Note: the PDK is modified. The flow below ran on ASAP7 with modified .lib files, in which the cells' delays, pin capacitances and power were randomly rescaled. The results are therefore not those of the original ASAP7. The other PDK files (.lef, .gds, wire RC) are unchanged.

### src/rtl/dst_demux_if.sv
// dst_demux_if: writeback request plus strobe and handshake buses of the destination controller
interface dst_demux_if #(parameter int DATA_W = 16);
  logic              wb_valid;
  logic              wb_ready;
  logic [2:0]        dst_sel;
  logic [DATA_W-1:0] wb_data;
  logic [DATA_W-1:0] wb_addr;
  logic [2:0]        wb_rd;
  logic              rf_we;
  logic [2:0]        rf_waddr;
  logic [DATA_W-1:0] rf_wdata;
  logic              mem_req;
  logic [DATA_W-1:0] mem_addr;
  logic [DATA_W-1:0] mem_wdata;
  logic              mem_ack;
  logic              io_req;
  logic [DATA_W-1:0] io_addr;
  logic [DATA_W-1:0] io_wdata;
  logic              io_ack;
  logic              pc_load;
  logic [DATA_W-1:0] pc_next;
  logic              sp_load;
  logic [DATA_W-1:0] sp_next;
  logic              err;
  modport master (
    output wb_valid, dst_sel, wb_data, wb_addr, wb_rd, mem_ack, io_ack,
    input  wb_ready, rf_we, rf_waddr, rf_wdata, mem_req, mem_addr, mem_wdata,
           io_req, io_addr, io_wdata, pc_load, pc_next, sp_load, sp_next, err
  );
  modport slave (
    input  wb_valid, dst_sel, wb_data, wb_addr, wb_rd, mem_ack, io_ack,
    output wb_ready, rf_we, rf_waddr, rf_wdata, mem_req, mem_addr, mem_wdata,
           io_req, io_addr, io_wdata, pc_load, pc_next, sp_load, sp_next, err
  );
endinterface

### src/rtl/dst_demux.sv
// dst_demux: routes one writeback word to reg file, memory, I/O, PC or SP with timed req/ack for mem/io
module dst_demux #(
  parameter int ACK_TIMEOUT = 15
) (
  input logic       clk,
  input logic       rst,
  dst_demux_if.slave bus
);
  localparam int CW = $clog2(ACK_TIMEOUT) + 1;
  localparam logic [1:0] IDLE = 2'd0, MEM_WAIT = 2'd1, IO_WAIT = 2'd2;
  logic [1:0]    state;
  logic [CW-1:0] cnt;
  logic          timeout;
  assign bus.wb_ready = state == IDLE;
  assign timeout = cnt == CW'(ACK_TIMEOUT - 1);
  always_ff @(posedge clk) begin
    if (rst) begin
      state         <= IDLE;
      cnt           <= '0;
      bus.rf_we     <= 1'b0;
      bus.rf_waddr  <= '0;
      bus.rf_wdata  <= '0;
      bus.mem_req   <= 1'b0;
      bus.mem_addr  <= '0;
      bus.mem_wdata <= '0;
      bus.io_req    <= 1'b0;
      bus.io_addr   <= '0;
      bus.io_wdata  <= '0;
      bus.pc_load   <= 1'b0;
      bus.pc_next   <= '0;
      bus.sp_load   <= 1'b0;
      bus.sp_next   <= '0;
      bus.err       <= 1'b0;
    end else begin
      bus.rf_we   <= 1'b0;
      bus.pc_load <= 1'b0;
      bus.sp_load <= 1'b0;
      bus.err     <= 1'b0;
      case (state)
        IDLE: if (bus.wb_valid) begin
          case (bus.dst_sel)
            3'b000: begin
              bus.rf_we    <= 1'b1;
              bus.rf_waddr <= bus.wb_rd;
              bus.rf_wdata <= bus.wb_data;
            end
            3'b010: begin
              bus.mem_req   <= 1'b1;
              bus.mem_addr  <= bus.wb_addr;
              bus.mem_wdata <= bus.wb_data;
              cnt           <= '0;
              state         <= MEM_WAIT;
            end
            3'b011: begin
              bus.io_req   <= 1'b1;
              bus.io_addr  <= bus.wb_addr;
              bus.io_wdata <= bus.wb_data;
              cnt          <= '0;
              state        <= IO_WAIT;
            end
            3'b100: begin
              bus.pc_load <= 1'b1;
              bus.pc_next <= bus.wb_data;
            end
            3'b101: begin
              bus.sp_load <= 1'b1;
              bus.sp_next <= bus.wb_data;
            end
            default: bus.err <= 1'b1;
          endcase
        end
        MEM_WAIT: if (bus.mem_ack || timeout) begin
          bus.mem_req <= 1'b0;
          bus.err     <= !bus.mem_ack;
          state       <= IDLE;
        end else cnt <= cnt + CW'(1);
        IO_WAIT: if (bus.io_ack || timeout) begin
          bus.io_req <= 1'b0;
          bus.err    <= !bus.io_ack;
          state      <= IDLE;
        end else cnt <= cnt + CW'(1);
        default: state <= IDLE;
      endcase
    end
  end
endmodule
### src/flat_wrapper.sv
// flat-port wrapper written by rule: the top's interface ports become plain ports
module dst_demux_flat 
#(
  parameter int ACK_TIMEOUT = 15
)
  (clk, rst, bus_wb_valid, bus_dst_sel, bus_wb_data, bus_wb_addr, bus_wb_rd, bus_mem_ack, bus_io_ack, bus_wb_ready, bus_rf_we, bus_rf_waddr, bus_rf_wdata, bus_mem_req, bus_mem_addr, bus_mem_wdata, bus_io_req, bus_io_addr, bus_io_wdata, bus_pc_load, bus_pc_next, bus_sp_load, bus_sp_next, bus_err);
  dst_demux_if bus_i ();
  input logic clk;
  input logic rst;
  input wire logic [$bits(bus_i.wb_valid)-1:0] bus_wb_valid;
  input wire logic [$bits(bus_i.dst_sel)-1:0] bus_dst_sel;
  input wire logic [$bits(bus_i.wb_data)-1:0] bus_wb_data;
  input wire logic [$bits(bus_i.wb_addr)-1:0] bus_wb_addr;
  input wire logic [$bits(bus_i.wb_rd)-1:0] bus_wb_rd;
  input wire logic [$bits(bus_i.mem_ack)-1:0] bus_mem_ack;
  input wire logic [$bits(bus_i.io_ack)-1:0] bus_io_ack;
  output wire logic [$bits(bus_i.wb_ready)-1:0] bus_wb_ready;
  output wire logic [$bits(bus_i.rf_we)-1:0] bus_rf_we;
  output wire logic [$bits(bus_i.rf_waddr)-1:0] bus_rf_waddr;
  output wire logic [$bits(bus_i.rf_wdata)-1:0] bus_rf_wdata;
  output wire logic [$bits(bus_i.mem_req)-1:0] bus_mem_req;
  output wire logic [$bits(bus_i.mem_addr)-1:0] bus_mem_addr;
  output wire logic [$bits(bus_i.mem_wdata)-1:0] bus_mem_wdata;
  output wire logic [$bits(bus_i.io_req)-1:0] bus_io_req;
  output wire logic [$bits(bus_i.io_addr)-1:0] bus_io_addr;
  output wire logic [$bits(bus_i.io_wdata)-1:0] bus_io_wdata;
  output wire logic [$bits(bus_i.pc_load)-1:0] bus_pc_load;
  output wire logic [$bits(bus_i.pc_next)-1:0] bus_pc_next;
  output wire logic [$bits(bus_i.sp_load)-1:0] bus_sp_load;
  output wire logic [$bits(bus_i.sp_next)-1:0] bus_sp_next;
  output wire logic [$bits(bus_i.err)-1:0] bus_err;
  assign bus_i.wb_valid = bus_wb_valid;
  assign bus_i.dst_sel = bus_dst_sel;
  assign bus_i.wb_data = bus_wb_data;
  assign bus_i.wb_addr = bus_wb_addr;
  assign bus_i.wb_rd = bus_wb_rd;
  assign bus_i.mem_ack = bus_mem_ack;
  assign bus_i.io_ack = bus_io_ack;
  assign bus_wb_ready = bus_i.wb_ready;
  assign bus_rf_we = bus_i.rf_we;
  assign bus_rf_waddr = bus_i.rf_waddr;
  assign bus_rf_wdata = bus_i.rf_wdata;
  assign bus_mem_req = bus_i.mem_req;
  assign bus_mem_addr = bus_i.mem_addr;
  assign bus_mem_wdata = bus_i.mem_wdata;
  assign bus_io_req = bus_i.io_req;
  assign bus_io_addr = bus_i.io_addr;
  assign bus_io_wdata = bus_i.io_wdata;
  assign bus_pc_load = bus_i.pc_load;
  assign bus_pc_next = bus_i.pc_next;
  assign bus_sp_load = bus_i.sp_load;
  assign bus_sp_next = bus_i.sp_next;
  assign bus_err = bus_i.err;
  dst_demux #(.ACK_TIMEOUT(ACK_TIMEOUT)) u_core (.clk(clk), .rst(rst), .bus(bus_i));
endmodule
### config.mk
export PLATFORM = asap7
export DESIGN_NAME = dst_demux_flat
export DESIGN_NICKNAME = d
export VERILOG_FILES = /design/src/rtl/dst_demux_if.sv /design/src/rtl/dst_demux.sv /design/src/flat_wrapper.sv
export SDC_FILE = /design/constraint.sdc
export NUM_CORES = 1
export LEC_CHECK = 0
export BUFFER_PORTS_ARGS = -buffer_cell BUFx2_ASAP7_75t_R
export CORE_ASPECT_RATIO = 0.9
export CORE_MARGIN = 1.2
export CORE_UTILIZATION = 25
export CORNER = TC
export CTS_CLUSTER_DIAMETER = 20
export DETAILED_ROUTE_END_ITERATION = 8
export GPL_TIMING_DRIVEN = 0
export SYNTH_ARGS = -nofsm -noshare
export SYNTH_HDL_FRONTEND = slang
export SYNTH_SLANG_ARGS = --single-unit
export TC_NLDM_LIB_FILES = /design/modified/asap7sc7p5t_AO_RVT_TT_nldm_211120.lib /design/modified/asap7sc7p5t_INVBUF_RVT_TT_nldm_220122.lib /design/modified/asap7sc7p5t_OA_RVT_TT_nldm_211120.lib /design/modified/asap7sc7p5t_SIMPLE_RVT_TT_nldm_211120.lib /design/modified/asap7sc7p5t_SEQ_RVT_TT_nldm_220123.lib
### constraint.sdc
# times in ps, capacitances in fF
create_clock -name clk -period 270 [get_ports clk]
set_input_delay 54 -clock clk [delete_from_list [all_inputs] [get_ports clk]]
set_output_delay 54 -clock clk [all_outputs]
set_load 10 [all_outputs]
### asap7_excerpts/config.mk
# Excerpt of asap7/config.mk
# The design's config.mk overrides what is set with ?=.
export DONT_USE_CELLS          = *x1p*_ASAP7* *xp*_ASAP7*
export DONT_USE_CELLS          += SDF* ICG*
export IO_PLACER_H             ?= M4
export IO_PLACER_V             ?= M5
export MIN_ROUTING_LAYER       ?= M2
export MIN_CLK_ROUTING_LAYER   ?= M4
export MAX_ROUTING_LAYER       ?= M7
### asap7_excerpts/tech.lef
# Excerpt of asap7/lef/asap7_tech_1x_201209.lef
LAYER M1
  TYPE ROUTING ;
  DIRECTION VERTICAL ;
  PITCH 0.036 ;
  WIDTH 0.018 ;
END M1
LAYER M2
  TYPE ROUTING ;
  DIRECTION HORIZONTAL ;
  WIDTH 0.018 ;
  PITCH 0.045 0.036 ;
END M2
LAYER M3
  TYPE ROUTING ;
  DIRECTION VERTICAL ;
  PITCH 0.036 ;
  WIDTH 0.018 ;
END M3
LAYER M4
  TYPE ROUTING ;
  DIRECTION HORIZONTAL ;
  PITCH 0.048 ;
  WIDTH 0.024 ;
END M4
LAYER M5
  TYPE ROUTING ;
  DIRECTION VERTICAL ;
  PITCH 0.048 ;
  WIDTH 0.024 ;
END M5
LAYER M6
  TYPE ROUTING ;
  DIRECTION HORIZONTAL ;
  PITCH 0.064 ;
  WIDTH 0.032 ;
END M6
LAYER M7
  TYPE ROUTING ;
  DIRECTION VERTICAL ;
  PITCH 0.064 ;
  WIDTH 0.032 ;
  TYPE ROUTING ;
  DIRECTION VERTICAL ;
END M7
# Excerpt of asap7/lef/asap7sc7p5t_28_R_1x_220121a.lef
SITE asap7sc7p5t
  CLASS CORE ;
  SIZE 0.054 BY 0.270 ;
END asap7sc7p5t
### asap7_excerpts/setRC.tcl
# Excerpt of asap7/setRC.tcl
# kohm/um and fF/um, for estimates until the routed wires are extracted.
set_layer_rc -layer M2 -resistance 4.62311E-02 -capacitance 1.84542E-01
set_layer_rc -layer M3 -resistance 3.63251E-02 -capacitance 1.53955E-01
set_layer_rc -layer M4 -resistance 2.03083E-02 -capacitance 1.89434E-01
set_layer_rc -layer M5 -resistance 1.93005E-02 -capacitance 1.71593E-01
set_layer_rc -layer M6 -resistance 1.18619E-02 -capacitance 1.76146E-01
set_layer_rc -layer M7 -resistance 1.25311E-02 -capacitance 1.47030E-01
set_wire_rc -signal -resistance 3.23151E-02 -capacitance 1.73323E-01
set_wire_rc -clock -resistance 5.13971E-02 -capacitance 1.44549E-01
### asap7_excerpts/modified/cells.lib
/* modified .lib: these are not the original PDK's values */
/* An excerpt, not the whole library; the values are the modified ones that the flow read. Cells:
   for some kinds of gate, the type with the most total area after synthesis of the first run. Some
   cells of the worst setup path after layout of the first run are included. Some of that path's
   arcs have their delay table, with only the index points near the path's slews and loads. Of an
   arc's conditions, only those that set its delay on the path are kept. The other tables are
   samples, cut to their first index points. All files have the units and conditions of the first.
   Other cells, attributes and tables are omitted. */
/* /design/modified/asap7sc7p5t_AO_RVT_TT_nldm_211120.lib (modified) */
library (asap7sc7p5t_AO_RVT_TT_nldm_211120) {
  delay_model : table_lookup;
  capacitive_load_unit (1,ff);
  leakage_power_unit : "1pW";
  time_unit : "1ps";
  voltage_unit : "1V";
  nom_voltage : 0.7;
  lu_table_template (delay_template_7x7_x1) {
    variable_1 : input_net_transition;
    variable_2 : total_output_net_capacitance;
  }
  cell (AOI211x1_ASAP7_75t_R) {
    area : 0.17496;
    leakage_power () {
      value : 45.8331;
    }
    pin (Y) {
      direction : output;
      function : "(!A1 * !B * !C) + (!A2 * !B * !C)";
      max_capacitance : 46.08;
      timing () {
        related_pin : "A1";
        timing_sense : negative_unate;
        timing_type : combinational;
        cell_rise (delay_template_7x7_x1) {
          index_1 ("5, 10");
          index_2 ("0.72, 1.44");
          values ( \
            "11.4252, 15.034", \
            "12.5458, 16.1643" \
          );
        }
      }
    }
    pin (A1) {
      direction : input;
      capacitance : 0.657082;
    }
    pin (A2) {
      direction : input;
      capacitance : 0.724046;
    }
    pin (B) {
      direction : input;
      capacitance : 0.704538;
    }
    pin (C) {
      direction : input;
      capacitance : 0.771352;
    }
  }
}
/* /design/modified/asap7sc7p5t_INVBUF_RVT_TT_nldm_220122.lib (modified) */
library (asap7sc7p5t_INVBUF_RVT_TT_nldm_211120) {
  lu_table_template (delay_template_7x7_x1) {
    variable_1 : input_net_transition;
    variable_2 : total_output_net_capacitance;
  }
  cell (BUFx2_ASAP7_75t_R) {
    area : 0.0729;
    leakage_power () {
      value : 57.2989;
    }
    pin (Y) {
      direction : output;
      function : "A";
      max_capacitance : 92.16;
    }
    pin (A) {
      direction : input;
      capacitance : 0.496879;
    }
  }
  cell (BUFx4f_ASAP7_75t_R) {
    area : 0.11664;
    pin (Y) {
      direction : output;
      function : "A";
      max_capacitance : 184.32;
      timing () {
        related_pin : "A";
        timing_sense : positive_unate;
        timing_type : combinational;
        cell_fall (delay_template_7x7_x1) {
          index_1 ("10, 20");
          index_2 ("2.88, 5.76, 11.52");
          values ( \
            "13.5577, 15.6094, 19.2638", \
            "16.0587, 18.1586, 21.8039" \
          );
        }
      }
    }
    pin (A) {
      direction : input;
      capacitance : 0.933897;
    }
  }
  cell (INVx1_ASAP7_75t_R) {
    area : 0.04374;
    leakage_power () {
      value : 23.533;
    }
    pin (Y) {
      direction : output;
      function : "!A";
      max_capacitance : 46.08;
      timing () {
        related_pin : "A";
        timing_sense : negative_unate;
        timing_type : combinational;
        cell_rise (delay_template_7x7_x1) {
          index_1 ("5, 10");
          index_2 ("0.72, 1.44, 2.88");
          values ( \
            "7.94322, 11.3174, 17.9118", \
            "10.0043, 13.3583, 19.9098" \
          );
        }
      }
    }
    pin (A) {
      direction : input;
      capacitance : 0.650924;
    }
  }
}
/* /design/modified/asap7sc7p5t_OA_RVT_TT_nldm_211120.lib (modified) */
library (asap7sc7p5t_OA_RVT_TT_nldm_211120) {
  lu_table_template (delay_template_7x7_x1) {
    variable_1 : input_net_transition;
    variable_2 : total_output_net_capacitance;
  }
  power_lut_template (power_template_7x7_x1) {
    variable_1 : input_transition_time;
    variable_2 : total_output_net_capacitance;
  }
  cell (OA211x2_ASAP7_75t_R) {
    area : 0.11664;
    leakage_power () {
      value : 117.25;
    }
    pin (Y) {
      direction : output;
      function : "(A1 * B * C) + (A2 * B * C)";
      max_capacitance : 92.16;
      timing () {
        related_pin : "B";
        timing_sense : positive_unate;
        timing_type : combinational;
        when : "(A1 * !A2 * C)";
        cell_rise (delay_template_7x7_x1) {
          index_1 ("5, 10, 20, 40");
          index_2 ("1.44, 2.88");
          values ( \
            "25.8065, 29.787", \
            "27.0332, 31.0095", \
            "29.3293, 33.3037", \
            "33.8642, 37.7653" \
          );
        }
      }
      internal_power () {
        related_pin : "C";
        when : "(!A1 * A2 * B)";
        rise_power (power_template_7x7_x1) {
          index_1 ("5, 10");
          index_2 ("1.44, 2.88, 5.76");
          values ( \
            "0.209819, 0.216711, 0.225516", \
            "0.207621, 0.214668, 0.224079" \
          );
        }
      }
    }
    pin (A1) {
      direction : input;
      capacitance : 0.47833;
    }
    pin (A2) {
      direction : input;
      capacitance : 0.50657;
    }
    pin (B) {
      direction : input;
      capacitance : 0.385936;
    }
    pin (C) {
      direction : input;
      capacitance : 0.396365;
    }
  }
}
/* /design/modified/asap7sc7p5t_SIMPLE_RVT_TT_nldm_211120.lib (modified) */
library (asap7sc7p5t_SIMPLE_RVT_TT_nldm_211120) {
  lu_table_template (delay_template_7x7_x1) {
    variable_1 : input_net_transition;
    variable_2 : total_output_net_capacitance;
  }
  power_lut_template (power_template_7x7_x1) {
    variable_1 : input_transition_time;
    variable_2 : total_output_net_capacitance;
  }
  cell (AND2x2_ASAP7_75t_R) {
    area : 0.08748;
    leakage_power () {
      value : 101.854;
    }
    pin (Y) {
      direction : output;
      function : "(A * B)";
      max_capacitance : 92.16;
    }
    pin (A) {
      direction : input;
      capacitance : 0.357661;
    }
    pin (B) {
      direction : input;
      capacitance : 0.389478;
    }
  }
  cell (AND2x4_ASAP7_75t_R) {
    area : 0.1458;
    pin (Y) {
      direction : output;
      function : "(A * B)";
      max_capacitance : 184.32;
      timing () {
        related_pin : "B";
        timing_sense : positive_unate;
        timing_type : combinational;
        cell_rise (delay_template_7x7_x1) {
          index_1 ("20, 40, 80, 160");
          index_2 ("2.88, 5.76");
          values ( \
            "23.8446, 27.4872", \
            "28.8381, 32.5718", \
            "35.4705, 39.2411", \
            "44.1005, 48.0764" \
          );
        }
      }
    }
    pin (A) {
      direction : input;
      capacitance : 0.756887;
    }
    pin (B) {
      direction : input;
      capacitance : 0.729949;
    }
  }
  cell (NAND2x1_ASAP7_75t_R) {
    area : 0.08748;
    leakage_power () {
      value : 44.7054;
    }
    pin (Y) {
      direction : output;
      function : "(!A) + (!B)";
      max_capacitance : 46.08;
      internal_power () {
        related_pin : "B";
        rise_power (power_template_7x7_x1) {
          index_1 ("5, 10, 20");
          index_2 ("0.72, 1.44");
          values ( \
            "0.263697, 0.274187", \
            "0.253323, 0.261542", \
            "0.243061, 0.249314" \
          );
        }
      }
    }
    pin (A) {
      direction : input;
      capacitance : 0.683226;
    }
    pin (B) {
      direction : input;
      capacitance : 0.683328;
    }
  }
  cell (NAND2x2_ASAP7_75t_R) {
    area : 0.1458;
    pin (Y) {
      direction : output;
      function : "(!A) + (!B)";
      max_capacitance : 92.16;
      timing () {
        related_pin : "B";
        timing_sense : negative_unate;
        timing_type : combinational;
        cell_fall (delay_template_7x7_x1) {
          index_1 ("10, 20");
          index_2 ("1.44, 2.88, 5.76");
          values ( \
            "5.6305, 7.11906, 9.98383", \
            "7.04936, 9.02673, 12.1592" \
          );
        }
      }
    }
    pin (A) {
      direction : input;
      capacitance : 1.32621;
    }
    pin (B) {
      direction : input;
      capacitance : 1.40727;
    }
  }
  cell (NOR2x1_ASAP7_75t_R) {
    area : 0.08748;
    leakage_power () {
      value : 58.2646;
    }
    pin (Y) {
      direction : output;
      function : "(!A * !B)";
      max_capacitance : 46.08;
      timing () {
        related_pin : "A";
        timing_sense : negative_unate;
        timing_type : combinational;
        cell_rise (delay_template_7x7_x1) {
          index_1 ("5, 10, 20");
          index_2 ("0.72, 1.44");
          values ( \
            "6.7422, 8.78036", \
            "7.83449, 9.88874", \
            "9.56874, 11.8546" \
          );
        }
      }
    }
    pin (A) {
      direction : input;
      capacitance : 0.741006;
    }
    pin (B) {
      direction : input;
      capacitance : 0.752713;
    }
  }
  cell (OR4x1_ASAP7_75t_R) {
    area : 0.10206;
    leakage_power () {
      value : 42.6369;
    }
    pin (Y) {
      direction : output;
      function : "(A) + (B) + (C) + (D)";
      max_capacitance : 46.08;
      timing () {
        related_pin : "D";
        timing_sense : positive_unate;
        timing_type : combinational;
        cell_fall (delay_template_7x7_x1) {
          index_1 ("10, 20, 40");
          index_2 ("2.88, 5.76, 11.52");
          values ( \
            "43.0232, 52.8598, 70.3981", \
            "44.7005, 54.5308, 72.0722", \
            "47.6971, 57.5243, 75.0613" \
          );
        }
      }
    }
    pin (A) {
      direction : input;
      capacitance : 0.500787;
    }
    pin (B) {
      direction : input;
      capacitance : 0.463558;
    }
    pin (C) {
      direction : input;
      capacitance : 0.460133;
    }
    pin (D) {
      direction : input;
      capacitance : 0.476475;
    }
  }
  cell (XOR2x2_ASAP7_75t_R) {
    area : 0.16038;
    leakage_power () {
      value : 153.149;
    }
    pin (Y) {
      direction : output;
      function : "(A * !B) + (!A * B)";
      max_capacitance : 92.16;
      timing () {
        related_pin : "A";
        timing_sense : positive_unate;
        timing_type : combinational;
        when : "!B";
        cell_rise (delay_template_7x7_x1) {
          index_1 ("5, 10, 20");
          index_2 ("1.44, 2.88");
          values ( \
            "15.0063, 17.5513", \
            "15.7921, 18.3354", \
            "17.2492, 19.7806" \
          );
        }
      }
    }
    pin (A) {
      direction : input;
      capacitance : 0.745878;
    }
    pin (B) {
      direction : input;
      capacitance : 0.787345;
    }
  }
}
/* /design/modified/asap7sc7p5t_SEQ_RVT_TT_nldm_220123.lib (modified) */
library (asap7sc7p5t_SEQ_RVT_TT_nldm_220123) {
  lu_table_template (delay_template_7x7) {
    variable_1 : input_net_transition;
    variable_2 : total_output_net_capacitance;
  }
  power_lut_template (passive_power_template_7x1) {
    variable_1 : input_transition_time;
  }
  cell (DFFHQNx1_ASAP7_75t_R) {
    area : 0.2916;
    leakage_power () {
      value : 181.492;
    }
    pin (QN) {
      direction : output;
      function : "IQN";
      max_capacitance : 46.08;
      timing () {
        related_pin : "CLK";
        timing_sense : non_unate;
        timing_type : rising_edge;
        cell_rise (delay_template_7x7) {
          index_1 ("5, 10");
          index_2 ("1.44, 2.88, 5.76, 11.52");
          values ( \
            "59.5223, 68.6491, 83.9529, 111.133", \
            "61.5132, 70.642, 85.9436, 113.124" \
          );
        }
      }
    }
    pin (CLK) {
      direction : input;
      capacitance : 0.460494;
      internal_power () {
        when : "(!D * !QN)";
        fall_power (passive_power_template_7x1) {
          index_1 ("5, 10");
          values ( \
            "0.745988, 0.741527" \
          );
        }
      }
    }
    pin (D) {
      direction : input;
      capacitance : 0.542057;
    }
    ff (IQN,IQNN) {
      clocked_on : "CLK";
      next_state : "!D";
    }
  }
}
(results with the modified .lib)
# Word-level counts from Yosys, hierarchy flattened
# Index checks and enable logic that the tools add are counted.
[word_totals]
romBits = 0
n_memories = 0
ramBits = 0
latch_bits = 0
elab_cells = 82
regBits = 128
[op_classes]
muxes = 26
mul = 0
n_lt_le_gt_ge = 0
n_reduce_logical = 21
div = 0
eq_ne = 16
shifts = 0
n_addsub = 1
n_bitwise = 2
[op_table]
columns = ["cell", "count"]
rows = [
  ["5-bit two-way mux", 4],
  ["5-bit one-hot mux with 3 select lines", 1],
  ["3-bit AND reduction", 5],
  ["1-bit two-way mux", 13],
  ["4-bit AND reduction", 3],
  ["2-bit by 1-bit != test with 1-bit output (second input constant)", 4],
  ["2-bit != test (second input constant)", 4],
  ["3-bit by 2-bit == test with 1-bit output (second input constant)", 2],
  ["3-bit == test (second input constant)", 2],
  ["2-bit two-way mux", 3],
  ["2-bit one-hot mux with 3 select lines", 1],
  ["5-bit by 1-bit adder with 5-bit output (second input constant)", 1],
  ["5-bit by 4-bit == test with 1-bit output (second input constant)", 1],
  ["5-bit AND reduction", 1],
  ["5-bit OR reduction", 1],
  ["1-bit one-hot mux with 2 select lines", 2],
  ["2-bit one-hot mux with 2 select lines", 1],
  ["2-bit nonzero test", 2],
  ["3-bit logical NOT", 1],
  ["3-bit by 1-bit != test with 1-bit output (second input constant)", 1],
  ["1-bit one-hot mux with 3 select lines", 1],
  ["3-bit nonzero test", 1],
  ["3-bit OR reduction", 1],
  ["2-bit by 1-bit == test with 1-bit output (second input constant)", 1],
  ["other kinds (6)", 9],
]

# Longest topological paths before layout
# Gate-level depths: netlist of the first run.
[logic_depth]
ltp_word = 5
mapped_depth = 7
ltp_nobuf = 5

# Least setup slack after synthesis of the first run
# OpenSTA, ideal clock, no wires.
[synth_path]
kind = "reg-to-reg"
from = "reg u_core.state[0]"
to = "reg u_core.bus.mem_wdata[10] (netlist name)"
path_buffers = 2
t_arrival_ps = 223.5
required_time_ps = 247.0
setup_slack_ps = 23.4
setup_ps = 23.0
path_stages_with_launch = 8
path_cell_list = "DFFHQNx1 -> AND2x4 -> NAND2x2 -> OR4x1 -> BUFx3 -> BUFx4f -> NAND2x1 -> OA211x2"
[synth_via]
elab_chain_cells = 2
[synth_lines]
columns = ["element", "line", "source"]
rows = [
  ["start, declared", "dst_demux.sv:11", "logic [1:0] state;"],
  ["start signal, assigned", "dst_demux.sv:18", "state <= IDLE;"],
  ["start signal, assigned", "dst_demux.sv:52", "state <= MEM_WAIT;"],
  ["start signal, assigned", "dst_demux.sv:59", "state <= IO_WAIT;"],
  ["2-bit logical NOT", "n/a", ""],
  ["net bus_wb_ready", "flat_wrapper.sv:17", "output wire logic [$bits(bus_i.wb_ready)-1:0] bus_wb_ready;"],
  ["3-bit AND reduction (no source line)", "n/a", ""],
]
# The timed path passes the listed nets, and every way through them passes these cells.
# A chain may end at the register's enable or synchronous reset.

# Worst setup path after layout of the first run
[layout_path]
from = "reg u_core.state[0]"
to = "reg u_core.bus.io_addr[11] (netlist name)"
[layout_via]
elab_chain_cells = 2
[layout_lines]
columns = ["element", "line", "source"]
rows = [
  ["2-bit logical NOT", "dst_demux.sv:39", "case (state)"],
  ["3-bit AND reduction (no source line)", "n/a", ""],
]
# Every way passes these cells.

# Cells and area after synthesis of the first run, for the excerpt's cell types
[synth_cells_by_type]
columns = ["lib_cell", "count", "total_area_um2"]
rows = [
  ["DFFHQNx1", 128, 37.325],
  ["OA211x2", 117, 13.647],
  ["NAND2x1", 118, 10.323],
  ["INVx1", 129, 5.642],
  ["BUFx2", 26, 1.895],
  ["NOR2x1", 11, 0.962],
  ["AOI211x1", 3, 0.525],
  ["OR4x1", 5, 0.510],
  ["BUFx4f", 3, 0.350],
  ["AND2x2", 2, 0.175],
  ["XOR2x2", 1, 0.160],
  ["AND2x4", 1, 0.146],
  ["NAND2x2", 1, 0.146],
  ["types not in the excerpt (16)", 41, 4.126],
  ["all cells", 586, 75.933],
]

# Worst setup path after layout of the first run, arc by arc
# Extracted parasitics: loads include the wires, and delays are computed at the effective capacitance, not at the whole load.
[layout_path_start]
kind = "reg-to-reg"
launch_clk_at_ps = 53.6
[layout_path_arcs]
columns = ["lib_cell", "pins", "edges", "wire_delay_in_ps", "in_slew_ps", "load_fF", "cell_delay_ps"]
rows = [
  ["DFFHQNx1", "CLK to QN", "rise to rise", 0.0, 9.5, 3.42, 73.2],
  ["AND2x4", "B to Y", "rise to rise", 0.3, 48.8, 3.07, 30.3],
  ["NAND2x2", "B to Y", "rise to fall", 0.6, 13.6, 3.40, 8.2],
  ["OR4x1", "D to Y", "fall to fall", 0.3, 10.6, 3.07, 43.4],
  ["BUFx3", "A to Y", "fall to fall", 0.9, 28.0, 8.81, 23.2],
  ["BUFx4f", "A to Y", "fall to fall", 0.6, 18.6, 8.43, 18.4],
  ["NAND2x1", "B to Y", "fall to rise", 2.6, 16.6, 0.56, 7.8],
  ["OA211x2", "B to Y", "rise to rise", 0.0, 11.6, 0.86, 25.8],
]
[layout_path_end]
t_arrival_ps = 289.6
required_time_ps = 307.6
setup_slack_ps = 18.0

(results with the modified .lib)
==> key figures, run 1 <==
Detailed routing
  – DR DRC count: 0
  – Routed length per instance: 2.378 um
  – Final wirelength: 2140 um
  – Starting DRC count in detailed routing: 112
  – Final ANT Viol Nets: 0
  – Vias per cell: 6.388
  – Via count: 5,749
  – DR pass1 iterations: 4

Critical path
  – Required @ worst endpoint: 308 ps
  – Origin of the critical flop-to-flop path: u_core.state[0]$_SDFFE_PP0P_
  – RR Endpoint: u_core.bus.io_addr[11]$_SDFFE_PP0P_
  – R2r setup slk: 18 ps
  – Nature of the critical path endpoint: flop
  – Slowest CP cell: DFFHQNx1
  – Startpoint types: flop
  – Reg2Reg Depth: 7
  – Max stage delay on crit path: 73 ps
  – CP Cell Sequence: AND2x4 -> NAND2x2 -> OR4x1 -> BUFx3 -> BUFx4f -> NAND2x1 -> OA211x2
  – Kind of critical path: reg2reg
  – CP max FO: 10
  – Worst path arrival time: 290 ps

Flow run
  – Max cap viols: 0

Timing
  – Worst-Margin Slew: 66.85 ps
  – Final setup viols: 0
  – Max Slew Vio Count: 0
  – Slew headroom: 79.11%
  – Final hold slack: 22.62 ps
  – RSZ-0062 raised after global routing: false
  – Tmin final: 252.0 ps
  – Setup Skew: 3.411 ps
  – Hold Fails Final Rpt: 0
  – Sum Neg Setup Slack: 0 ps
  – Final Cycle Share: 93.35%
  – FMAX: 3968 MHz

Finish
  – Inserted Diodes: 0
  – Synth-to-layout area growth: 28.59%
  – Fin nets: 812
  – Share of layout cells above drive strength 1: 47.31%

Clock tree
  – Post-CTS Hold Buffers: 0
  – Num CTS Buffers: 17
  – CTS tree: done
  – CTS H-tree lvls: 4
  – Worst-Skew Late Latency: 54 ps
  – Clock Tree Buf Depth: 2
  – Post-CTS Setup Inserts: 0
  – Clock Sinks: 128
  – Clk pin slew, worst setup/hold paths: 10 ps
  – Post-CTS resize count: 0
  – Root Driver: BUFx4

Synth
  – Yosys warning count: 1
  – Synthesized Nets: 629
  – Top cells by area, synth: DFFHQNx1, OA211x2, NAND2x1
  – Syn Inst Count: 586
  – Post-synthesis cell area: 75.93 um2
  – Sequential-to-total area share from yosys stat: 49.16%
  – Synth unique cells: 29
  – Avg Inst Size Synth: 0.1296 um2
  – #FFs+latches synth: 128
  – Yosys top cell area share: 49.16%
  – Largest area contributor in the netlist: DFFHQNx1

Place
  – Placed wire-length estimate: 1604 um
  – PortBufs: 164
  – Gp weighted congestion: 0.5276

Floorplan
  – Core outline area: 296.6 um2
  – Chip width: 20.77 um
  – Full die area: 393.2 um2
  – I/O pin count: 165
  – Starting Density: 25.60%
  – Row count: 60
  – Vert. Die Dim: 18.93 um

Worst hold path
  – Hold Path Class: in2reg
  – WHS Path Cells: 3
  – Hold EP: u_core.cnt[1]$_SDFFE_PP0P_
  – Hold Startpoint: rst

Global routing
  – Vias in the first global route: 5,360
  – First-pass GRT wire length: 3156 um
  – Congestion Overflow GR: 0
  – Pin count of the biggest net entering global routing: 17
  – GRT Util Overall: 6.574%

Power
  – Peak VDD IR: 5346 uV
  – Power density over the cells: 20,390 nW/um2
  – Overall Power: 1.991 mW
  – P_leak: 58.36 nW

Outcome
  – Outcome: complete, no violations
[cell type report]
cell class	count	area [um2]
multi-input combinational	285	29.38
timing repair buffer	164	11.96
buffer	43	3.528
inverter	130	5.701
tap	120	3.499
fill	1468	198.9
sequential	128	37.32
clock inverter	4	0.2770
clock buffer	26	5.978
[report_power, final]
group / leakage [nW] / switching [mW] / internal (mW)
clock: 3.95 / 0.230 / 0.757
combinational: 32.1 / 0.126 / 0.0899
sequential: 22.3 / 0.0115 / 0.776
total: 58.4 / 0.367 / 1.62
[registers in the layout (all words and copies together) (netlist names), 2 cells and up]
register,count
u_core.bus.rf_wdata,16
u_core.bus.pc_next,16
u_core.state,2
u_core.bus.mem_wdata,16
u_core.cnt,5
u_core.bus.io_addr,16
u_core.bus.rf_waddr,3
u_core.bus.io_wdata,16
u_core.bus.mem_addr,16
u_core.bus.sp_next,16
[worst max-delay path, delay by kind of cell, from the launching register on]
kind | cells | cell delay, ps
simple gates | 4 | 90
flops | 1 | 73
buf+inv | 2 | 42
compound gates | 1 | 26
[cell families (layout without fill, tap and decap cells)]
kind of cell              count (synthesis)  in the layout  synth area share (%)
AOI/OAI and AO/OA                       135            135                 20.99
DFF                                     128            128                 49.16
and+or+nand+nor                         149            149                 17.49
buffers and inverters                   173            367                 12.15
xor gates and xnor gates                  1              1                0.2112
[Yosys cell counts]
master / number
AND5x1: 1
BUFx2: 26
AOI21x1: 2
AND2x4: 1
AND4x2: 1
DFFHQNx1: 128
OR2x2: 3
INVx1: 129
NAND2x1: 118
OA211x2: 117
OA21x2: 3
AND2x2: 2
BUFx6f: 1
BUFx4f: 3
NAND2x2: 1
OA33x2: 1
AO21x1: 3
XOR2x2: 1
AO22x1: 1
OAI21x1: 1
OR4x1: 5
AOI211x1: 3
BUFx3: 13
INVx2: 1
OR3x1: 5
OA31x2: 1
NOR2x1: 11
AO32x1: 3
AND3x1: 1
[layout by cell type, fill, tap and decap left out, types with 6 or more instances in the layout]
| cell | Yosys | routed |
|---|---|---|
| BUFx10 | 0 | 16 |
| BUFx2 | 26 | 191 |
| BUFx3 | 13 | 13 |
| BUFx4f | 3 | 6 |
| DFFHQNx1 | 128 | 128 |
| INVx1 | 129 | 129 |
| NAND2x1 | 118 | 118 |
| NOR2x1 | 11 | 11 |
| OA211x2 | 117 | 117 |
[routing by layer]
layer	global-route usage [%]	up-vias	routed length, um
M3	11.73	325	908
M7	0	-	0
M6	0	0	0
M1	-	2247	-
M4	2.995	109	198
M5	2.109	0	94
M2	15.56	3068	939
[per-stage QoR]
stage / cell area (um2) / utilization, % / cells / setup WS (ps)
after floorplan: 75.93 / - / 586 / 23.44
after CTS: 97.64 / 32.93 / 900 / 18.47
after detailed placement: 91.39 / 30.82 / 870 / 15.02
after global routing: 97.64 / 32.93 / 900 / 9.784
after global placement: 91.39 / 30.82 / 870 / 15.33
final: 97.64 / 32.93 / 900 / 17.96
[worst max path at each step]
stage          cells after the start  slack [ps]                               endpoint                          from
2_1_floorplan                      7          23  u_core.bus.mem_wdata[10]$_SDFFE_PP0P_  u_core.state[0]$_SDFFE_PP0P_
3_3_place_gp                       7          15    u_core.bus.io_addr[11]$_SDFFE_PP0P_  u_core.state[0]$_SDFFE_PP0P_
3_5_place_dp                       7          15    u_core.bus.io_addr[11]$_SDFFE_PP0P_  u_core.state[0]$_SDFFE_PP0P_
4_1_cts                            7          18    u_core.bus.io_addr[11]$_SDFFE_PP0P_  u_core.state[0]$_SDFFE_PP0P_
5_1_grt                            7          10    u_core.bus.io_addr[11]$_SDFFE_PP0P_  u_core.state[0]$_SDFFE_PP0P_
6_report                           7          18    u_core.bus.io_addr[11]$_SDFFE_PP0P_  u_core.state[0]$_SDFFE_PP0P_
(Power assumes the default switching activity.)
==> run 2: changes to the inputs <==
--- a/config.mk
+++ b/config.mk
@@ -5,7 +5,7 @@
 export SDC_FILE = /design/constraint.sdc
 export NUM_CORES = 1
 export LEC_CHECK = 0
-export BUFFER_PORTS_ARGS = -buffer_cell BUFx2_ASAP7_75t_R
+export BUFFER_PORTS_ARGS = -buffer_cell BUFx4_ASAP7_75t_R
 export CORE_ASPECT_RATIO = 0.9
 export CORE_MARGIN = 1.2
 export CORE_UTILIZATION = 25
(results with the modified .lib)
==> run 2 against run 1 <==
First-iteration DRC count shrank 12%. Die area stayed put. Wire length shrank 0.47%. Sequential cell count unchanged. Worst setup slack improved by 2.2 ps. Non-clock buffer count unchanged. Sequential share of layout area shrank 1.7 points. Core utilization grew 1.5 points. Design area increased by 4.7%. Critical path type unchanged. Critical endpoint is now u_core.bus.io_addr[9]$_SDFFE_PP0P_.
==> key figures, run 2 (synthesis results as in run 1) <==
Outcome
  – Outcome: complete, no violations

Timing
  – Worst-Margin Slew: 67.43 ps
  – Final setup viols: 0
  – Sum Neg Setup Slack: 0 ps
  – Hold Fails Final Rpt: 0
  – Final Cycle Share: 92.53%
  – Slew headroom: 78.93%
  – Max Slew Vio Count: 0
  – RSZ-0062 raised after global routing: false
  – Setup Skew: 4.083 ps
  – Tmin final: 249.8 ps
  – FMAX: 4003 MHz

Clock tree
  – Post-CTS resize count: 0
  – Clock Sinks: 128
  – Clk pin slew, worst setup/hold paths: 9 ps
  – Worst-Skew Late Latency: 54 ps
  – Num CTS Buffers: 17
  – Clock Tree Buf Depth: 2
  – CTS tree: done
  – Post-CTS Setup Inserts: 0
  – Root Driver: BUFx4
  – Post-CTS Hold Buffers: 0
  – CTS H-tree lvls: 4

Critical path
  – Kind of critical path: reg2reg
  – Startpoint types: flop
  – Setup crit end: u_core.bus.io_addr[9]$_SDFFE_PP0P_
  – CP Cell Sequence: AND2x4 -> NAND2x2 -> OR4x1 -> BUFx3 -> BUFx4f -> NAND2x1 -> OA211x2
  – R2r setup slk: 20 ps
  – Slowest CP cell: DFFHQNx1
  – Worst path arrival time: 287 ps
  – Max stage delay on crit path: 73 ps
  – CP max FO: 10
  – Crit path from: u_core.state[0]$_SDFFE_PP0P_
  – Required @ worst endpoint: 307 ps
  – Origin of the critical flop-to-flop path: u_core.state[0]$_SDFFE_PP0P_
  – Reg2Reg Depth: 7
  – RR Endpoint: u_core.bus.io_addr[9]$_SDFFE_PP0P_
  – Nature of the critical path endpoint: flop

Floorplan
  – Vert. Die Dim: 18.93 um
  – Chip width: 20.77 um
  – I/O pin count: 165
  – Row count: 60
  – Core outline area: 296.6 um2
  – Starting Density: 25.60%
  – Full die area: 393.2 um2

Place
  – Gp weighted congestion: 0.5238
  – Placed Instances: 870
  – Placed wire-length estimate: 1602 um
  – PortBufs: 164

Flow run
  – Max cap viols: 0

Detailed routing
  – Starting DRC count in detailed routing: 99
  – DR pass1 iterations: 4
  – Via count: 5,687
  – Routed length per instance: 2.361 um
  – Final ANT Viol Nets: 0
  – Final wirelength: 2130 um
  – Vias per cell: 6.305
  – DR DRC count: 0

Global routing
  – Vias in the first global route: 5,318
  – Congestion Overflow GR: 0
  – Pin count of the biggest net entering global routing: 17
  – First-pass GRT wire length: 3131 um
  – GRT Util Overall: 6.522%

Power
  – Peak VDD IR: 6557 uV
  – P_leak: 63.58 nW
  – Psw: 0.3651 mW
  – Clock Power Share: 47.6%
  – Pint: 1.605 mW
  – Sequential Power Share: 40.0%
  – Power density over the cells: 19,280 nW/um2
  – Combinational group share of total power: 12.4%
  – Switching Share: 18.53%

Worst hold path
  – Hold Path Class: in2reg

Finish
  – Most frequent cells in the layout: BUFx4, INVx1, DFFHQNx1, NAND2x1, OA211x2
  – Synth-to-layout area growth: 34.58%
  – Fin nets: 812
  – Inserted Diodes: 0
  – Commonest non-fill, non-tap cell in the layout: BUFx4
  – Fill count: 1,412
  – Share of layout cells above drive strength 1: 47.44%
  – Post-Layout Cell Count: 902
run 2: metal layers:
layer,up-vias,global-route usage [%],part of all wire (%),routed length [um]
M3,329,11.57,43,909
M4,101,3.468,9.8,208
M6,0,0,0,0
M7,-,0,0,0
M2,3008,15.05,43,917
M1,2249,-,-,-
M5,0,2.099,4.4,94
run 2: power by group through the flow:
stage                     combinational [mW]  clock (mW)  sequential [mW]
after global placement                 0.246           0            0.804
after detailed placement               0.246           0            0.804
after CTS                              0.247       0.949            0.788
final                                  0.244       0.938            0.788
after global routing                   0.253       0.966            0.788
after floorplan                        0.150           0            0.802
run 2: how the worst min path moves through the flow:
stage / endpoint / slack [ps] / from / depth (start not counted)
floorplan: u_core.bus.io_req$_SDFFE_PP0P_ / 59 / u_core.bus.io_req$_SDFFE_PP0P_ / 1
finish: u_core.cnt[2]$_SDFFE_PP0P_ / 25 / rst / 3
detailed placement: u_core.bus.io_req$_SDFFE_PP0P_ / 61 / u_core.bus.io_req$_SDFFE_PP0P_ / 1
global placement: u_core.bus.io_req$_SDFFE_PP0P_ / 61 / u_core.bus.io_req$_SDFFE_PP0P_ / 1
global route: u_core.cnt[1]$_SDFFE_PP0P_ / 22 / rst / 3
CTS: u_core.cnt[2]$_SDFFE_PP0P_ / 24 / rst / 3
run 2: per-stage QoR:
| step | setup slack (ps) | util [%] | power (mW) | hold WS, ps | cell area (um2) |
|---|---|---|---|---|---|
| detailed placement | 15.66 | 32.43 | 1.050 | 61.39 | 96.17 |
| CTS | 19.94 | 34.46 | 1.984 | 23.54 | 102.2 |
| global route | 10.40 | 34.46 | 2.007 | 22.45 | 102.2 |
| global placement | 17.03 | 32.43 | 1.050 | 61.22 | 96.17 |
| finish | 20.17 | 34.46 | 1.970 | 25.19 | 102.2 |
| floorplan | 23.44 | - | 0.9521 | 58.90 | 75.93 |
run 2: layout make-up:
class                           instances  area [um2]  area share (%)
Buffer                                 43       3.528           3.453
Clock buffer                           26       5.657           5.536
Clock inverter                          6      0.3645          0.3567
Inverter                              130       5.701           5.579
Multi-Input combinational cell        285       29.38           28.75
Sequential cell                       128       37.32           36.52
Tap cell                              120       3.499           3.424
Timing Repair Buffer                  164       16.74           16.38
run 2: critical path: cells and delay by family (launching register included):
family	cells	cell delay [ps]
simple gates	4	90
flops	1	73
buf+inv	2	42
compound gates	1	25
==> run 3: changes to the inputs <==
--- a/config.mk
+++ b/config.mk
@@ -8,11 +8,12 @@
 export BUFFER_PORTS_ARGS = -buffer_cell BUFx4_ASAP7_75t_R
 export CORE_ASPECT_RATIO = 0.9
 export CORE_MARGIN = 1.2
-export CORE_UTILIZATION = 25
+export CORE_UTILIZATION = 45
 export CORNER = TC
 export CTS_CLUSTER_DIAMETER = 20
 export DETAILED_ROUTE_END_ITERATION = 8
 export GPL_TIMING_DRIVEN = 0
+export PLACE_DENSITY = 0.71
 export SYNTH_ARGS = -nofsm -noshare
 export SYNTH_HDL_FRONTEND = slang
 export SYNTH_SLANG_ARGS = --single-unit
(results with the modified .lib)
==> run 3 against run 2 <==
First-iteration DRC count up 44%. Largest power group unchanged. Critical path depth down 1. Clock power down 2%. Die area down 40%. Fmax down 0.86%. Combinational power about the same. Largest cell class unchanged. Clock skew down 0.12 ps. Critical path type unchanged.
==> key figures, run 3 (synthesis results as in run 1) <==
Timing
  – Slew headroom: 77.83%
  – Tmin final: 252.0 ps
  – Max Slew Vio Count: 0
  – Final Cycle Share: 93.33%
  – Final setup viols: 0
  – FMAX: 3968 MHz
  – Hold Fails Final Rpt: 0
  – Setup Skew: 3.959 ps
  – RSZ-0062 raised after global routing: false
  – Sum Neg Setup Slack: 0 ps
  – Worst-Margin Slew: 70.94 ps
  – Final worst slack: 18.01 ps

Detailed routing
  – Routed length per instance: 2.167 um
  – DR pass1 iterations: 3
  – Vias per cell: 6.646
  – Final wirelength: 1890 um
  – Final ANT Viol Nets: 0
  – Via count: 5,795
  – DR DRC count: 0
  – Starting DRC count in detailed routing: 143

Critical path
  – RR Endpoint: u_core.cnt[3]$_SDFFE_PP0P_
  – CP Cell Sequence: INVx1 -> AND5x1 -> OA33x2 -> OR3x1 -> AND3x1 -> BUFx2
  – Kind of critical path: reg2reg
  – Reg2Reg Depth: 6
  – Worst path arrival time: 292 ps
  – Startpoint types: flop
  – Origin of the critical flop-to-flop path: u_core.state[0]$_SDFFE_PP0P_
  – R2r setup slk: 18 ps
  – Max stage delay on crit path: 72 ps
  – Slowest CP cell: DFFHQNx1
  – Nature of the critical path endpoint: flop
  – CP max FO: 5
  – Required @ worst endpoint: 310 ps

Finish
  – Fin nets: 812
  – Commonest non-fill, non-tap cell in the layout: BUFx4
  – Share of layout cells above drive strength 1: 47.44%
  – Synth-to-layout area growth: 33.35%
  – Inserted Diodes: 0
  – Most frequent cells in the layout: BUFx4, INVx1, DFFHQNx1, NAND2x1, OA211x2

Global routing
  – GRT Util Overall: 9.868%
  – Congestion Overflow GR: 0
  – Vias in the first global route: 5,684
  – Pin count of the biggest net entering global routing: 17
  – First-pass GRT wire length: 2947 um

Worst hold path
  – Hold Startpoint: rst
  – WHS Path Cells: 3
  – Hold EP: u_core.cnt[2]$_SDFFE_PP0P_
  – Hold Path Class: in2reg

Flow run
  – Max cap viols: 0

Clock tree
  – Num CTS Buffers: 17
  – CTS H-tree lvls: 4
  – Post-CTS Hold Buffers: 0
  – Clock Sinks: 128
  – Clk pin slew, worst setup/hold paths: 9 ps
  – Root Driver: BUFx4
  – Worst-Skew Late Latency: 54 ps
  – Post-CTS Setup Inserts: 0
  – CTS tree: done
  – Post-CTS resize count: 0
  – Clock Tree Buf Depth: 2

Floorplan
  – Core outline area: 165.3 um2
  – Starting Density: 45.93%
  – Vert. Die Dim: 14.72 um
  – Full die area: 236.9 um2
  – Chip width: 16.09 um
  – Row count: 45
  – I/O pin count: 165

Outcome
  – Outcome: complete, no violations

Place
  – PortBufs: 164
  – Gp weighted congestion: 0.5722
  – Pre-CTS WS: 19.53 ps
  – Placed wire-length estimate: 1458 um

Power
  – Power density over the cells: 19,300 nW/um2
  – P_leak: 63.54 nW
  – Peak VDD IR: 7428 uV
## run 3: cell count changes in the layout (fill, tap and decap cells not counted)
cell / previous run / this run
BUFx4f: 7 / 5
INVx2: 6 / 4
INVx3: 1 / 3
BUFx2: 27 / 29
## run 3: routing by layer
layer  GRT usage, %  share of wire [%]  wire length (um)
M7                0                  0                 0
M6                0                  0                 0
M5            3.812                5.2                99
M4            4.079                 10               191
M3            18.51                 46               861
M2            21.90                 39               738
## run 3: final cells by class
type | instances | area, um2
fill | 897 | 64.08
sequential | 128 | 37.32
multi-input combinational | 285 | 29.38
timing repair buffer | 164 | 16.74
inverter | 130 | 5.701
clock buffer | 26 | 5.570
buffer | 43 | 3.528
tap | 90 | 2.624
clock inverter | 6 | 0.3937
## run 3: worst max-delay path by stage
stage                                      start                               endpoint  slack, ps  cells past startpoint
finish              u_core.state[0]$_SDFFE_PP0P_             u_core.cnt[3]$_SDFFE_PP0P_         18                      6
global route        u_core.state[0]$_SDFFE_PP0P_             u_core.cnt[3]$_SDFFE_PP0P_         10                      6
CTS                 u_core.state[0]$_SDFFE_PP0P_             u_core.cnt[3]$_SDFFE_PP0P_         20                      6
detailed placement  u_core.state[0]$_SDFFE_PP0P_  u_core.bus.mem_wdata[14]$_SDFFE_PP0P_         20                      7
global placement    u_core.state[0]$_SDFFE_PP0P_  u_core.bus.mem_wdata[13]$_SDFFE_PP0P_         21                      7
floorplan           u_core.state[0]$_SDFFE_PP0P_  u_core.bus.mem_wdata[10]$_SDFFE_PP0P_         23                      7
## run 3: power by group
part           total [mW]  internal (mW)  switching, mW
clock               0.923          0.700          0.222
sequential          0.789          0.777         0.0118
combinational       0.243          0.119          0.124
## run 3: metrics by stage
step,hold WS [ps],total power [mW],util [%],cells,area (um2)
after global routing,22.20,1.984,61.24,872,101.3
after detailed placement,62.06,1.047,57.64,840,95.29
after floorplan,58.90,0.9521,-,586,75.93
after global placement,62.01,1.046,57.64,840,95.29
final,24.04,1.955,61.24,872,101.3
after CTS,23.25,1.959,61.24,872,101.3
## run 3: worst max-delay path, delay by kind of cell (launching register included)
| family | cells | cell delay (ps) |
|---|---|---|
| buffers and inverters | 2 | 45 |
| flip-flops | 1 | 72 |
| AO/OA/AOI/OAI | 1 | 31 |
| AND/OR/NAND/NOR | 3 | 88 |
